[src/rtl/cpu_ctrl.sv]
// Fetch/decode/control FSM for the 16-bit CPU: owns PC, IR and DA and drives the datapath.
// Define CPU_CTRL_BRANCH_EN to build B/Bcc/BL/BX/BLX; otherwise opcodes 001/010 halt.
module cpu_ctrl #(
  parameter int              PC_W     = 8,
  parameter logic [PC_W-1:0] RESET_PC = '0
) (
  input  logic            clk,
  input  logic            reset,
  input  logic [15:0]     read_data,
  input  logic [15:0]     datapath_out,
  input  logic [2:0]      Z_out,
  output logic [1:0]      mem_cmd,
  output logic [PC_W-1:0] mem_addr,
  output logic [2:0]      readnum,
  output logic [2:0]      writenum,
  output logic [1:0]      shift,
  output logic [1:0]      ALUop,
  output logic [1:0]      vsel,
  output logic            write,
  output logic            asel,
  output logic            bsel,
  output logic            loada,
  output logic            loadb,
  output logic            loadc,
  output logic            loads,
  output logic            shift_ctrl,
  output logic [15:0]     sximm8,
  output logic [15:0]     sximm5,
  output logic [PC_W-1:0] PC,
  output logic            halted
);

  localparam logic [1:0] MEM_NONE  = 2'b00;
  localparam logic [1:0] MEM_READ  = 2'b01;
  localparam logic [1:0] MEM_WRITE = 2'b10;

  typedef enum logic [4:0] {
    S_RST, S_IF1, S_IF2, S_UPD, S_DEC, S_WIMM, S_GETA, S_GETB, S_EXE, S_WB,
    S_ADDR, S_LDDA, S_RD1, S_RD2, S_GETBD, S_PASS, S_WR,
`ifdef CPU_CTRL_BRANCH_EN
    S_BR, S_BL, S_LINK, S_LDPC,
`endif
    S_HALT
  } state_t;

  state_t state, next_state, dec_target;
  logic [15:0] ir;
  logic [PC_W-1:0] da;
  logic addr_sel;
  logic [2:0] opcode, rn, rd, rm;
  logic [1:0] op, sh;
  logic unused_inputs;

  assign opcode   = ir[15:13];
  assign op       = ir[12:11];
  assign rn       = ir[10:8];
  assign rd       = ir[7:5];
  assign sh       = ir[4:3];
  assign rm       = ir[2:0];
  assign sximm8   = {{8{ir[7]}}, ir[7:0]};
  assign sximm5   = {{11{ir[4]}}, ir[4:0]};
  assign mem_addr = addr_sel ? PC : da;
  assign unused_inputs = ^{datapath_out, Z_out};

`ifdef CPU_CTRL_BRANCH_EN
  logic taken;
  logic [PC_W-1:0] br_target;

  // Condition field shares the Rn bits; flags are {V,N,Z}.
  always_comb begin
    taken = 1'b0;
    case (rn)
      3'b000: taken = 1'b1;
      3'b001: taken = Z_out[0];
      3'b010: taken = ~Z_out[0];
      3'b011: taken = Z_out[1] ^ Z_out[2];
      3'b100: taken = (Z_out[1] ^ Z_out[2]) | Z_out[0];
      default: taken = 1'b0;
    endcase
  end

  assign br_target = PC + sximm8[PC_W-1:0];
`endif

  always_comb begin
    dec_target = S_HALT;
    case ({opcode, op})
      5'b110_10: dec_target = S_WIMM;
      5'b110_00: dec_target = S_GETB;
      5'b101_00, 5'b101_01, 5'b101_10: dec_target = S_GETA;
      5'b101_11: dec_target = S_GETB;
      5'b011_00, 5'b100_00: dec_target = S_GETA;
`ifdef CPU_CTRL_BRANCH_EN
      5'b001_00: dec_target = S_BR;
      5'b010_11: dec_target = S_BL;
      5'b010_00, 5'b010_10: dec_target = S_GETBD;
`endif
      default: dec_target = S_HALT;
    endcase
  end

  always_comb begin
    next_state = state;
    mem_cmd    = MEM_NONE;
    addr_sel   = 1'b0;
    readnum    = 3'd0;
    writenum   = 3'd0;
    shift      = 2'b00;
    ALUop      = 2'b00;
    vsel       = 2'b00;
    write      = 1'b0;
    asel       = 1'b0;
    bsel       = 1'b0;
    loada      = 1'b0;
    loadb      = 1'b0;
    loadc      = 1'b0;
    loads      = 1'b0;
    shift_ctrl = 1'b0;
    halted     = 1'b0;
    case (state)
      S_RST:  next_state = S_IF1;
      S_IF1:  begin addr_sel = 1'b1; mem_cmd = MEM_READ; next_state = S_IF2; end
      S_IF2:  begin addr_sel = 1'b1; mem_cmd = MEM_READ; next_state = S_UPD; end
      S_UPD:  next_state = S_DEC;
      S_DEC:  next_state = dec_target;
      S_WIMM: begin vsel = 2'b10; writenum = rn; write = 1'b1; next_state = S_IF1; end
      S_GETA: begin
        readnum = rn; loada = 1'b1;
        next_state = (opcode == 3'b101) ? S_GETB : S_ADDR;
      end
      S_GETB: begin readnum = rm; loadb = 1'b1; next_state = S_EXE; end
      // MOV and MVN ignore A; CMP only updates the flags.
      S_EXE: begin
        asel  = (opcode == 3'b110) || (op == 2'b11);
        shift = sh;
        ALUop = (opcode == 3'b101) ? op : 2'b00;
        if ((opcode == 3'b101) && (op == 2'b01)) begin
          loads = 1'b1; next_state = S_IF1;
        end else begin
          loadc = 1'b1; next_state = S_WB;
        end
      end
      S_WB:   begin writenum = rd; write = 1'b1; next_state = S_IF1; end
      S_ADDR: begin bsel = 1'b1; shift_ctrl = 1'b1; loadc = 1'b1; next_state = S_LDDA; end
      S_LDDA: next_state = (opcode == 3'b100) ? S_GETBD : S_RD1;
      S_RD1:  begin mem_cmd = MEM_READ; next_state = S_RD2; end
      S_RD2:  begin
        mem_cmd = MEM_READ; vsel = 2'b11; writenum = rd; write = 1'b1; next_state = S_IF1;
      end
      S_GETBD: begin readnum = rd; loadb = 1'b1; next_state = S_PASS; end
      S_PASS: begin
        asel = 1'b1; shift_ctrl = 1'b1; loadc = 1'b1;
`ifdef CPU_CTRL_BRANCH_EN
        if (opcode == 3'b100)   next_state = S_WR;
        else if (op == 2'b10)   next_state = S_LINK;
        else                    next_state = S_LDPC;
`else
        next_state = S_WR;
`endif
      end
      S_WR:   begin mem_cmd = MEM_WRITE; next_state = S_IF1; end
`ifdef CPU_CTRL_BRANCH_EN
      S_BR:   next_state = S_IF1;
      S_BL:   begin writenum = 3'd7; vsel = 2'b01; write = 1'b1; next_state = S_IF1; end
      S_LINK: begin writenum = 3'd7; vsel = 2'b01; write = 1'b1; next_state = S_LDPC; end
      S_LDPC: next_state = S_IF1;
`endif
      S_HALT: halted = 1'b1;
      default: next_state = S_HALT;
    endcase
  end

  always_ff @(posedge clk or posedge reset) begin
    if (reset) state <= S_RST;
    else       state <= next_state;
  end

  always_ff @(posedge clk or posedge reset) begin
    if (reset) begin
      PC <= RESET_PC;
      ir <= '0;
      da <= '0;
    end else begin
      case (state)
        S_IF2:  ir <= read_data;
        S_UPD:  PC <= PC + PC_W'(1);
        S_LDDA: da <= datapath_out[PC_W-1:0];
`ifdef CPU_CTRL_BRANCH_EN
        S_BR:   if (taken) PC <= br_target;
        S_BL:   PC <= br_target;
        S_LDPC: PC <= datapath_out[PC_W-1:0];
`endif
        default: ;
      endcase
    end
  end

endmodule
[config.mk]
export PLATFORM = asap7
export DESIGN_NAME = cpu_ctrl
export DESIGN_NICKNAME = d
export VERILOG_FILES = /design/src/rtl/cpu_ctrl.sv
export SDC_FILE = /design/constraint.sdc
export NUM_CORES = 1
export LEC_CHECK = 0
export ABC_CLOCK_PERIOD_IN_PS = 320
export BUFFER_PORTS_ARGS = -buffer_cell BUFx4_ASAP7_75t_R
export CAP_MARGIN = 10
export CORE_MARGIN = 1.2
export CORE_UTILIZATION = 35
export CORNER = TC
export DETAILED_ROUTE_END_ITERATION = 8
export GPL_TIMING_DRIVEN = 0
export MAX_ROUTING_LAYER = M5
export PLACE_DENSITY = 0.72
export SLEW_MARGIN = 20
export SYNTH_ARGS = -nofsm -noshare
export SYNTH_HDL_FRONTEND = slang
export SYNTH_SLANG_ARGS = --single-unit
[constraint.sdc]
# times in ps, capacitances in fF
create_clock -name clk -period 320 [get_ports clk]
set_clock_uncertainty 5 [all_clocks]
set_input_delay 0 -clock clk [delete_from_list [all_inputs] [get_ports clk]]
set_output_delay 0 -clock clk [all_outputs]
set_load 0.5 [all_outputs]
==> results of run 1 <==
## Yosys cell counts
library cell	n
BUFx2	48
NAND2x1	41
OA21x2	38
DFFASRHQNx1	37
INVx1	28
OR3x1	11
AO21x1	9
OAI21x1	9
OR4x1	9
NOR2x1	8
AND2x2	7
AND3x1	5
AND4x1	5
XNOR2x2	5
OA22x2	3
OAI22x1	3
OR2x2	3
AND5x1	2
OR5x1	2
XNOR2x1	2
AO221x1	1
AO22x1	1
BUFx6f	1
INVx2	1
MAJx2	1
NAND2x2	1
OA211x2	1
TIEHIx1	1
## report_power, final
group | switching (mW) | internal (mW) | leakage [nW] | total [mW]
registers | 0.0622 | 0.215 | 6.42 | 0.277
clock network | 0.0524 | 0.0209 | 0.648 | 0.0732
logic | 0.343 | 0.565 | 43.7 | 0.908
## worst min-delay path, stage by stage
cell    delay, ps
BUFx2          15
BUFx4          24
BUFx2          18
OA21x2         22
BUFx2          17
## layer usage
metal | up-vias | part of all wire, % | GRT usage [%]
M4 | 42 | 14 | 4.30
M3 | 209 | 48 | 15.0
M1 | 1317 | - | -
M6 | 0 | 0 | -
M7 | - | 0 | -
M2 | 1722 | 34 | 15.6
M5 | 0 | 3.6 | 1.98
## registers in the layout, summed over array words and instances, names as in the netlist
name   flops
da         8
ir        16
state      5
PC         8
## through the flow
step	utilization, %	std cells	hold slack [ps]	cell area (um^2)	TNS, ps
floorplan	-	319	5.67	37.4	0
global route	59.0	584	7.11	57.6	-10.8
CTS	57.7	574	10.9	56.3	0
finish	59.0	584	11.2	57.6	0
global placement	50.5	487	29.6	49.3	0
detailed placement	50.8	488	25.0	49.6	0
## final timing paths
check,start,end,depth (start not counted)
setup / recovery,state[0],mem_addr[3],7
hold / removal,read_data[13],ir[13],5
setup reg to reg,state[2],PC[7],6
hold reg to reg,PC[7],PC[7],2
max in group asynchronous,reset,da[0],6
min in group asynchronous,reset,ir[3],6
## cell families after synthesis
kind of cell | count (synthesis) | share of synthesized area [%]
other cells | 1 | 0.122
fa+ha+maj | 1 | 0.366
compound gates | 65 | 19.5
flops | 37 | 39.1
xor+xnor | 7 | 3.21
simple gates | 94 | 24.0
buf+inv | 78 | 13.7
## what timing repair did
item / 4_1_cts / 5_1_grt
hold endpoints to repair: 43 / 0
gates cloned: 0 / 0
gates resized for setup: 10 / 12
setup endpoints to repair: 15 / 19
setup buffers: 3 / 10
hold buffers: 76 / 0
pin swaps: 3 / 4
## cell type report
cell class | count | area [um^2]
clock inverter | 3 | 0.262
fill | 549 | 40.1
timing repair buffer | 186 | 16.9
inverter | 29 | 1.31
clock buffer | 5 | 0.365
sequential | 37 | 14.0
tap | 72 | 2.10
multi-input combinational | 167 | 17.2
tie | 37 | 1.62
buffer | 48 | 3.83
==> results by group, run 1 <==
Setup path
  • Most used cell, CP: BUFx6f
  • Worst path slowest cell: DFFASRHQNx1
  • Sum of buffers and inverters on the critical path: 3
  • Worst R2R Setup Slack: around 9 ps
  • Crit Path Category: reg -> out
  • Crit. End Element: primary output
  • Crit-path leading delay family: buffers and inverters
  • Largest stage delay, worst path: around 70 ps
  • CP startpoint kind: register
  • Crit Path Max Fanout: 6
  • Critical path arrival: 307 ps
  • Critical-path cell list: BUFx6f > XNOR2x2 > OR3x2 > BUFx6f > NAND2x1 > OA21x2 > BUFx4
  • Worst EP required: 315 ps

Routing
  • Via count: 3290
  • First DRT Iteration DRCs: 93
  • DR WL M3: 461 um
  • WL final: 954 um
  • M4 wire len: 133 um
  • Drt first pass iters: 3
  • Post-route DRC violation count: 0
  • DR WL/cell: 1.63 um
  • Wl on M2: 324 um
  • Vias per cell: about 5.6
  • Post-DRT Antenna Nets: 0

Power
  • Pleak: about 51 nW
  • VDD IR max: 0.00947 V
  • Power Density: 21800 nW/um^2
  • Final Total Pwr: about 1.3 mW

Layout
  • Share of layout cells above drive strength 1: 60.5%
  • Most common cell after layout, fill and taps aside: BUFx2
  • Nets: 548
  • Most frequent cells in the layout: BUFx2 (122), BUFx4 (92), NAND2x1 (38), OA21x2 (38)
  • Diodes inserted: 0
  • P&R area growth vs syn: 60.5%

Floorplanning
  • Io pins: 108
  • Die Wd: 12.5 um
  • Die ar.: 157 um^2
  • Die H: 12.5 um
  • Initial Utilization: 36.7%
  • Cell Rows: 36
  • Total core area: slightly below 100 um^2

GRT
  • Gr usage total: 9.83%
  • Grt ovf: 0
  • Largest net degree at the start of global routing: 20
  • First-pass GRT wire length: about 1.5 mm
  • Vias in the first global route: 3240

Synth
  • Synth top area share: about two fifths
  • Mapped Area: 35.9 um^2
  • Synth area leaders: DFFASRHQNx1 (39%), OA21x2 (11%), NAND2x1 (10%)
  • Register area share after synthesis: 39.1%
  • Cell accounting for the most synthesized area: DFFASRHQNx1
  • Seq cells post-synth: 37
  • Syn_area_per_cell: 0.127 um^2
  • Post-synth cell types: 28
  • Syn. warnings: 1
  • Cell count after synthesis: about 280

Clock network
  • CTS Buf Count: 5
  • Clock Sinks: 37
  • Clock tree from TritonCTS: done
  • Clock Path Buffers: 2
  • Clk root buf: BUFx2
  • CTS H-Tree Depth: 2
  • Clk pin slew, worst setup/hold paths: a little over 40 ps
  • Skew-Pair Late Insertion Delay: 56 ps

STA
  • Max_slew headroom: 73.0%
  • Fin. Hold Viols: 0
  • Fin crit period: around 310 ps
  • Fin worst setup slack: 7.52 ps
  • Maximum clock frequency: 3200 MHz
  • Final Cycle Share: 97.6%
  • Slew Limit Fails: 0
  • Final setup violation count: 0
  • RSZ-0062 raised after global routing: true
  • Tightest Pin Transition: 86.3 ps

Placed design
  • Worst slack, placed: roughly 11 ps
  • Gp weighted congestion: 0.596
  • DP HPWL: a little under 700 um
  • Port bufs: between 90 and 100

Min path
  • Hold crit path type: in -> reg

Run
  • Max-Cap Viols: 0

Run status
  • Outcome: finished, final reports clean
Power figures use the tool's default switching activity.
==> inputs of run 2 (changes only) <==
ABC_CLOCK_PERIOD_IN_PS = 287   (was 320)
PLACE_DENSITY = 0.74   (was 0.72)
SKIP_CTS_REPAIR_TIMING = 1   (was default)
clock period = 287 ps   (was 320 ps; I/O delays follow)
==> run 2 against run 1 <==
  * The flow now finishes with violations (negative setup slack)
  * Register-to-register slack got worse by 32 ps
  * Sequential share of layout area decreased by 1.3 points
  * Die area unchanged
  * Total power increased by 23%
  * Sequential power increased by 13%
  * Sequential cell count unchanged
  * Setup slack got worse by 38 ps
  * Critical endpoint unchanged
==> results by group, run 2 (synthesized netlist as in run 1, its figures left out) <==
Layout
  • Register with the most flip-flops: ir
  • Most common cell after layout, fill and taps aside: BUFx2
  • Share of layout cells above drive strength 1: 63.7% (+3.1 points)
  • Biggest registers after layout: ir (16), PC (8), da (8)
  • Nets: 562 (+2.6%)
  • P&R area growth vs syn: 69.7%
  • Core Util, Final: 62.3% (+3.4 points)
  • Max reg flops: 16 (unchanged)
  • Most frequent cells in the layout: BUFx2 (119), BUFx4 (79), OA21x2 (38)
  • Diodes inserted: 0 (unchanged)

STA
  • Final setup violation count: 25 (+25)
  • Fin. Hold Viols: 0 (unchanged)
  • Maximum clock frequency: 3150 MHz
  • Tightest Pin Transition: 77.5 ps (-8.74 ps)
  • Setup TNS Final: -444 ps (-444 ps)
  • Max_slew headroom: 75.8% (+2.7 points)
  • Fin worst setup slack: -30.5 ps (-38.0 ps)
  • Slew Limit Fails: 0 (unchanged)
  • RSZ-0062 raised after global routing: true
  • Final Cycle Share: 111%
  • Fin crit period: 318 ps
  • Hold_ws: 7.60 ps (-3.59 ps)

Setup path
  • Crit Path Max Fanout: 8 (+2)
  • Crit Path Category: reg -> out
  • Worst EP required: 282 ps (-33 ps)
  • CP startpoint kind: register
  • Most used cell, CP: BUFx6f
  • Crit. End Element: primary output
  • Worst path slowest cell: DFFASRHQNx1
  • Critical-path cell list: BUFx6f > XNOR2x2 > OR3x1 > BUFx6f > BUFx4f > OA21x2 > BUFx4
  • Critical path arrival: 313 ps (+5 ps)
  • Largest stage delay, worst path: 70 ps (about the same)

Routing
  • DR WL M3: 486 um (+5.4%)
  • Wl on M2: 345 um (+6.5%)
  • First DRT Iteration DRCs: 50 (-46%)
  • M4 wire len: 125 um (-6.0%)
  • WL final: 991 um (+3.9%)
  • Post-route DRC violation count: 0 (unchanged)
  • Drt first pass iters: 3 (unchanged)
  • DR WL/cell: 1.66 um (+1.4%)
  • Via count: 3385 (+2.9%)
  • Post-DRT Antenna Nets: 0 (unchanged)
  • Vias per cell: 5.66 (+0.48%)

Clock network
  • Clk pin slew, worst setup/hold paths: 42 ps (about the same)
  • CTS Buf Count: 5 (unchanged)
  • Clock Sinks: 37 (unchanged)
  • Skew-Pair Late Insertion Delay: 57 ps (about the same)
  • Clk root buf: BUFx2
  • CTS H-Tree Depth: 2 (unchanged)
  • Clock Path Buffers: 2 (unchanged)
  • Clock tree from TritonCTS: done

Floorplanning
  • Initial Utilization: 36.7% (unchanged)
  • Cell Rows: 36 (unchanged)
  • Die H: 12.5 um (unchanged)
  • Io pins: 108 (unchanged)
  • Die Wd: 12.5 um (unchanged)
  • Total core area: 97.6 um^2 (unchanged)
  • Die ar.: 157 um^2 (unchanged)

Power
  • Pleak: 56.7 nW (+12%)
  • VDD IR max: 0.0129 V (+36%)
  • Power Density: 25400 nW/um^2 (+16%)

Placed design
  • Port bufs: 96 (unchanged)
  • Gp weighted congestion: 0.593 (-0.57%)
  • Worst slack, placed: -20.9 ps (-32.3 ps)
  • DP HPWL: 694 um (+1.0%)

Run status
  • Outcome: finished, violations left
  • Failing checks: negative setup slack

Run
  • Max-Cap Viols: 0 (unchanged)

GRT
  • Gr usage total: 8.94% (-0.90 points)
  • Grt ovf: 0 (unchanged)
  • Vias in the first global route: 2797 (-14%)
  • Largest net degree at the start of global routing: 22 (+10%)
  • First-pass GRT wire length: 1.37 mm (-11%)

Min path
  • Hold crit path type: in -> async
run 2: cell types whose count changed in the layout (fill, tap and decap cells not counted), moves of 5 or more:
| cell | change |
|---|---|
| NAND2x1 | -5 |
| BUFx3 | +8 |
| BUFx4 | -13 |
| BUFx4f | +7 |
| BUFx12f | +5 |
| BUFx6f | +11 |
| NAND2x2 | +5 |
run 2: path summary, 6_finish.rpt:
| kind | start | endpoint | cells past startpoint | slack, ps |
|---|---|---|---|---|
| hold reg to reg | PC[7] | PC[7] | 2 | 64 |
| hold / removal | reset | ir[9] | 6 | 8 |
| setup reg to reg | state[2] | PC[7] | 6 | -23 |
| min in group clk | read_data[11] | ir[11] | 5 | 11 |
| setup / recovery | state[0] | mem_addr[3] | 7 | -31 |
| max in group asynchronous | reset | da[6] | 6 | 220 |
run 2: critical path: cells and delay by family (launching register included):
family / cells / cell delay (ps)
buf+inv: 4 / 97
flops: 1 / 70
xor+xnor: 1 / 37
simple gates: 1 / 30
compound gates: 1 / 23
run 2: through the flow:
| stage | cell area (um^2) | power [mW] | cells |
|---|---|---|---|
| floorplan | 37.5 | 0.869 | 319 |
| global placement | 49.4 | 1.17 | 487 |
| detailed placement | 49.6 | 1.18 | 488 |
| CTS | 50.4 | 1.27 | 496 |
| global route | 60.9 | 1.60 | 598 |
| finish | 60.9 | 1.54 | 598 |
run 2: cell type report:
cell class / count / area [um^2]
fill: 488 / 36.8
inverter: 29 / 1.46
clock buffer: 6 / 0.569
timing repair buffer: 201 / 19.2
buffer: 47 / 4.17
sequential: 37 / 14.0
tap: 72 / 2.10
tie: 37 / 1.62
multi-input combinational: 167 / 17.5
clock inverter: 2 / 0.204
run 2: layer usage:
layer  part of all wire [%]  GRT usage (%)
M2                       35           15.0
M3                       49           12.7
M4                       13           3.99
M5                      3.4           2.11
M6                        0              -
M7                        0              -
run 2: power by group:
part	switching, mW	internal [mW]
clock	0.0590	0.0366
sequential	0.0727	0.239
combinational	0.415	0.720
==> inputs of run 3 (changes only) <==
PLACE_DENSITY = default   (was 0.74)
PLACE_DENSITY_LB_ADDON = 0.08   (was default)
==> run 3 against run 2 <==
  * Clock power shrank 0.5%
  * Global-route usage is essentially flat
  * Die area is the same
  * Total power shrank 4.7%
  * Clock-buffer cell count is the same
  * The run still ends with negative setup slack unresolved
  * Via count shrank 1.7%
  * Maximum frequency shrank 1.6%
  * Hold slack gained 1.4 ps
  * Sequential share of layout area grew 0.40 points
  * Largest power group unchanged
==> results by group, run 3 (synthesized netlist as in run 1, its figures left out) <==
Run status
  • Outcome: finished, violations left
  • Failing checks: negative setup slack

Power
  • Internal power: 0.942 mW (-5.5%)
  • Final Total Pwr: 1.47 mW (-4.7%)
  • Clk pwr share: 6.5% (+0.3 points)
  • Comb power frac: 72.1% (-1.5 points)
  • Pleak: 55.2 nW (-2.7%)
  • Switch Pwr: 0.528 mW (-3.4%)
  • Power Density: 24600 nW/um^2 (-3.1%)
  • Sw Ratio: 35.9% (+0.49 points)
  • Sequential Power Share: 21.4% (+1.2 points)
  • VDD IR max: 0.0112 V (-13%)

Layout
  • Multi-input logic area: 17.6 um^2 (+0.50%)
  • Biggest registers after layout: ir (16), PC (8), da (8)
  • Nets: 555 (-1.2%)
  • Most common cell after layout, fill and taps aside: BUFx2
  • Share of layout cells above drive strength 1: 62.8% (-0.88 points)
  • Fill cell count: 531 (+8.8%)
  • Diodes inserted: 0 (unchanged)
  • Register with the most flip-flops: ir
  • Post-route design area: 59.8 um^2 (-1.7%)
  • Most frequent cells in the layout: BUFx2 (122), BUFx4 (82), OA21x2 (38)
  • Core Util, Final: 61.3% (-1.1 points)
  • Reg area: 14.0 um^2 (unchanged)
  • Non-Filler Instances: 591 (-1.2%)
  • Max reg flops: 16 (unchanged)
  • P&R area growth vs syn: 66.8%

Clock network
  • Clock Sinks: 37 (unchanged)
  • Clock Path Buffers: 2 (unchanged)
  • Skew-Pair Late Insertion Delay: 55 ps (-2 ps)
  • Clock tree from TritonCTS: done
  • CTS Buf Count: 5 (unchanged)
  • Clk root buf: BUFx2
  • Clk pin slew, worst setup/hold paths: 43 ps (about the same)
  • CTS H-Tree Depth: 2 (unchanged)

Routing
  • Post-DRT Antenna Nets: 0 (unchanged)
  • WL final: 952 um (-3.9%)
  • Drt first pass iters: 2 (-1)
  • Post-route DRC violation count: 0 (unchanged)
  • Vias per cell: 5.63 (-0.52%)
  • Via count: 3328 (-1.7%)
  • First DRT Iteration DRCs: 48 (-4.0%)
  • DR WL/cell: 1.61 um (-2.8%)

STA
  • RSZ-0062 raised after global routing: true
  • Final setup violation count: 33 (+32%)
  • Tightest Pin Transition: 77.8 ps (+0.247 ps)
  • Fin crit period: 323 ps (+5.21 ps)
  • Maximum clock frequency: 3100 MHz (-1.6%)
  • Final Cycle Share: 112% (+1.8 points)
  • Slew Limit Fails: 0 (unchanged)
  • Fin. Hold Viols: 0 (unchanged)
  • Fin worst setup slack: -35.7 ps (-5.21 ps)
  • Max_slew headroom: 75.7% (-0.077 points)

Setup path
  • Crit-path leading delay family: buffers and inverters
  • Crit Path Category: reg -> out
  • Worst path slowest cell: DFFASRHQNx1
  • Crit Path Max Fanout: 5 (-3)
  • Worst R2R Setup Slack: -36 ps (-13 ps)
  • Worst EP required: 282 ps (about the same)
  • Reg2reg start: state[2]
  • Largest stage delay, worst path: 75 ps (+4 ps)
  • R2R depth: 6 (unchanged)
  • Sum of buffers and inverters on the critical path: 4 (unchanged)
  • Most used cell, CP: BUFx6f
  • Critical-path cell list: BUFx6f > XNOR2x2 > OR3x1 > BUFx6f > BUFx12f > NAND2x2 > OA21x2 > BUFx6f
  • Critical path arrival: 318 ps (+5 ps)
  • CP startpoint kind: register
  • End of the worst register-to-register path: PC[7]
  • Crit. End Element: primary output

Floorplanning
  • Cell Rows: 36 (unchanged)
  • Total core area: 97.6 um^2 (unchanged)
  • Die Wd: 12.5 um (unchanged)
  • Die H: 12.5 um (unchanged)
  • Die ar.: 157 um^2 (unchanged)
  • Initial Utilization: 36.7% (unchanged)
  • Io pins: 108 (unchanged)

Placed design
  • Placed cell areas: 49.7 um^2 (+0.12%)
  • Placed insts: 488 (unchanged)
  • Gp weighted congestion: 0.617 (+4.1%)
  • Worst slack, placed: -22.7 ps (-1.84 ps)
  • Port bufs: 96 (unchanged)
  • DP HPWL: 685 um (-1.3%)

GRT
  • First-pass GRT wire length: 1.36 mm (-1.1%)
  • Largest net degree at the start of global routing: 25 (+14%)
  • Gr usage total: 8.91% (-0.025 points)
  • Vias in the first global route: 2870 (+2.6%)
  • Grt ovf: 0 (unchanged)

Min path
  • Hold crit path type: in -> async

Run
  • Max-Cap Viols: 0 (unchanged)
==> run 3: changes by cell type in the layout (fill, tap and decap cells not counted), sizes merged <==
cell  change
BUF       -7
==> run 3: power groups by stage <==
stage	logic [mW]	clock network, mW	registers, mW
after detailed placement	0.865	0	0.315
after global placement	0.861	0	0.314
after CTS	0.868	0.0969	0.309
final	1.06	0.0951	0.315
after global routing	1.11	0.102	0.320
after floorplan	0.564	0	0.305
==> run 3: worst max-delay path by stage <==
stage / from / to / slack [ps] / depth (start not counted)
after global placement: state[0] / mem_addr[6] / -20 / 8
after detailed placement: state[0] / mem_addr[6] / -23 / 8
after floorplan: state[4] / PC[7] / 0.9 / 6
final: state[0] / mem_addr[7] / -36 / 8
after CTS: state[0] / mem_addr[6] / -92 / 8
after global routing: state[0] / mem_addr[3] / -45 / 8
==> run 3: per-layer routing <==
layer | GRT usage (%) | wire length [um]
M6 | - | 0
M7 | - | 0
M4 | 3.50 | 104
M3 | 12.7 | 450
M2 | 14.5 | 354
M5 | 3.07 | 43
==> run 3: worst register-to-register path: stages (launching register included) <==
cell	delay [ps]
DFFASRHQNx1	81
BUFx3	32
NAND2x2	15
OR5x1	59
OR3x2	47
OR5x1	55
XNOR2x1	15
==> run 3: final cells by class <==
type                            instances  area share [%]
Timing Repair Buffer                  192            30.4
Multi-Input combinational cell        167            29.4
Sequential cell                        37            23.4
Buffer                                 49            6.95
Tap cell                               72            3.51
Tie cell                               37            2.71
Inverter                               29            2.27
Clock buffer                            6           0.951
Clock inverter                          2           0.341
==> run 3: stage by stage <==
step | setup TNS [ps] | hold WS, ps
detailed placement | -173 | 19.3
finish | -799 | 9.03
CTS | -1345 | -49.5
floorplan | 0 | 5.67
global placement | -148 | 29.7
global route | -1109 | 6.15
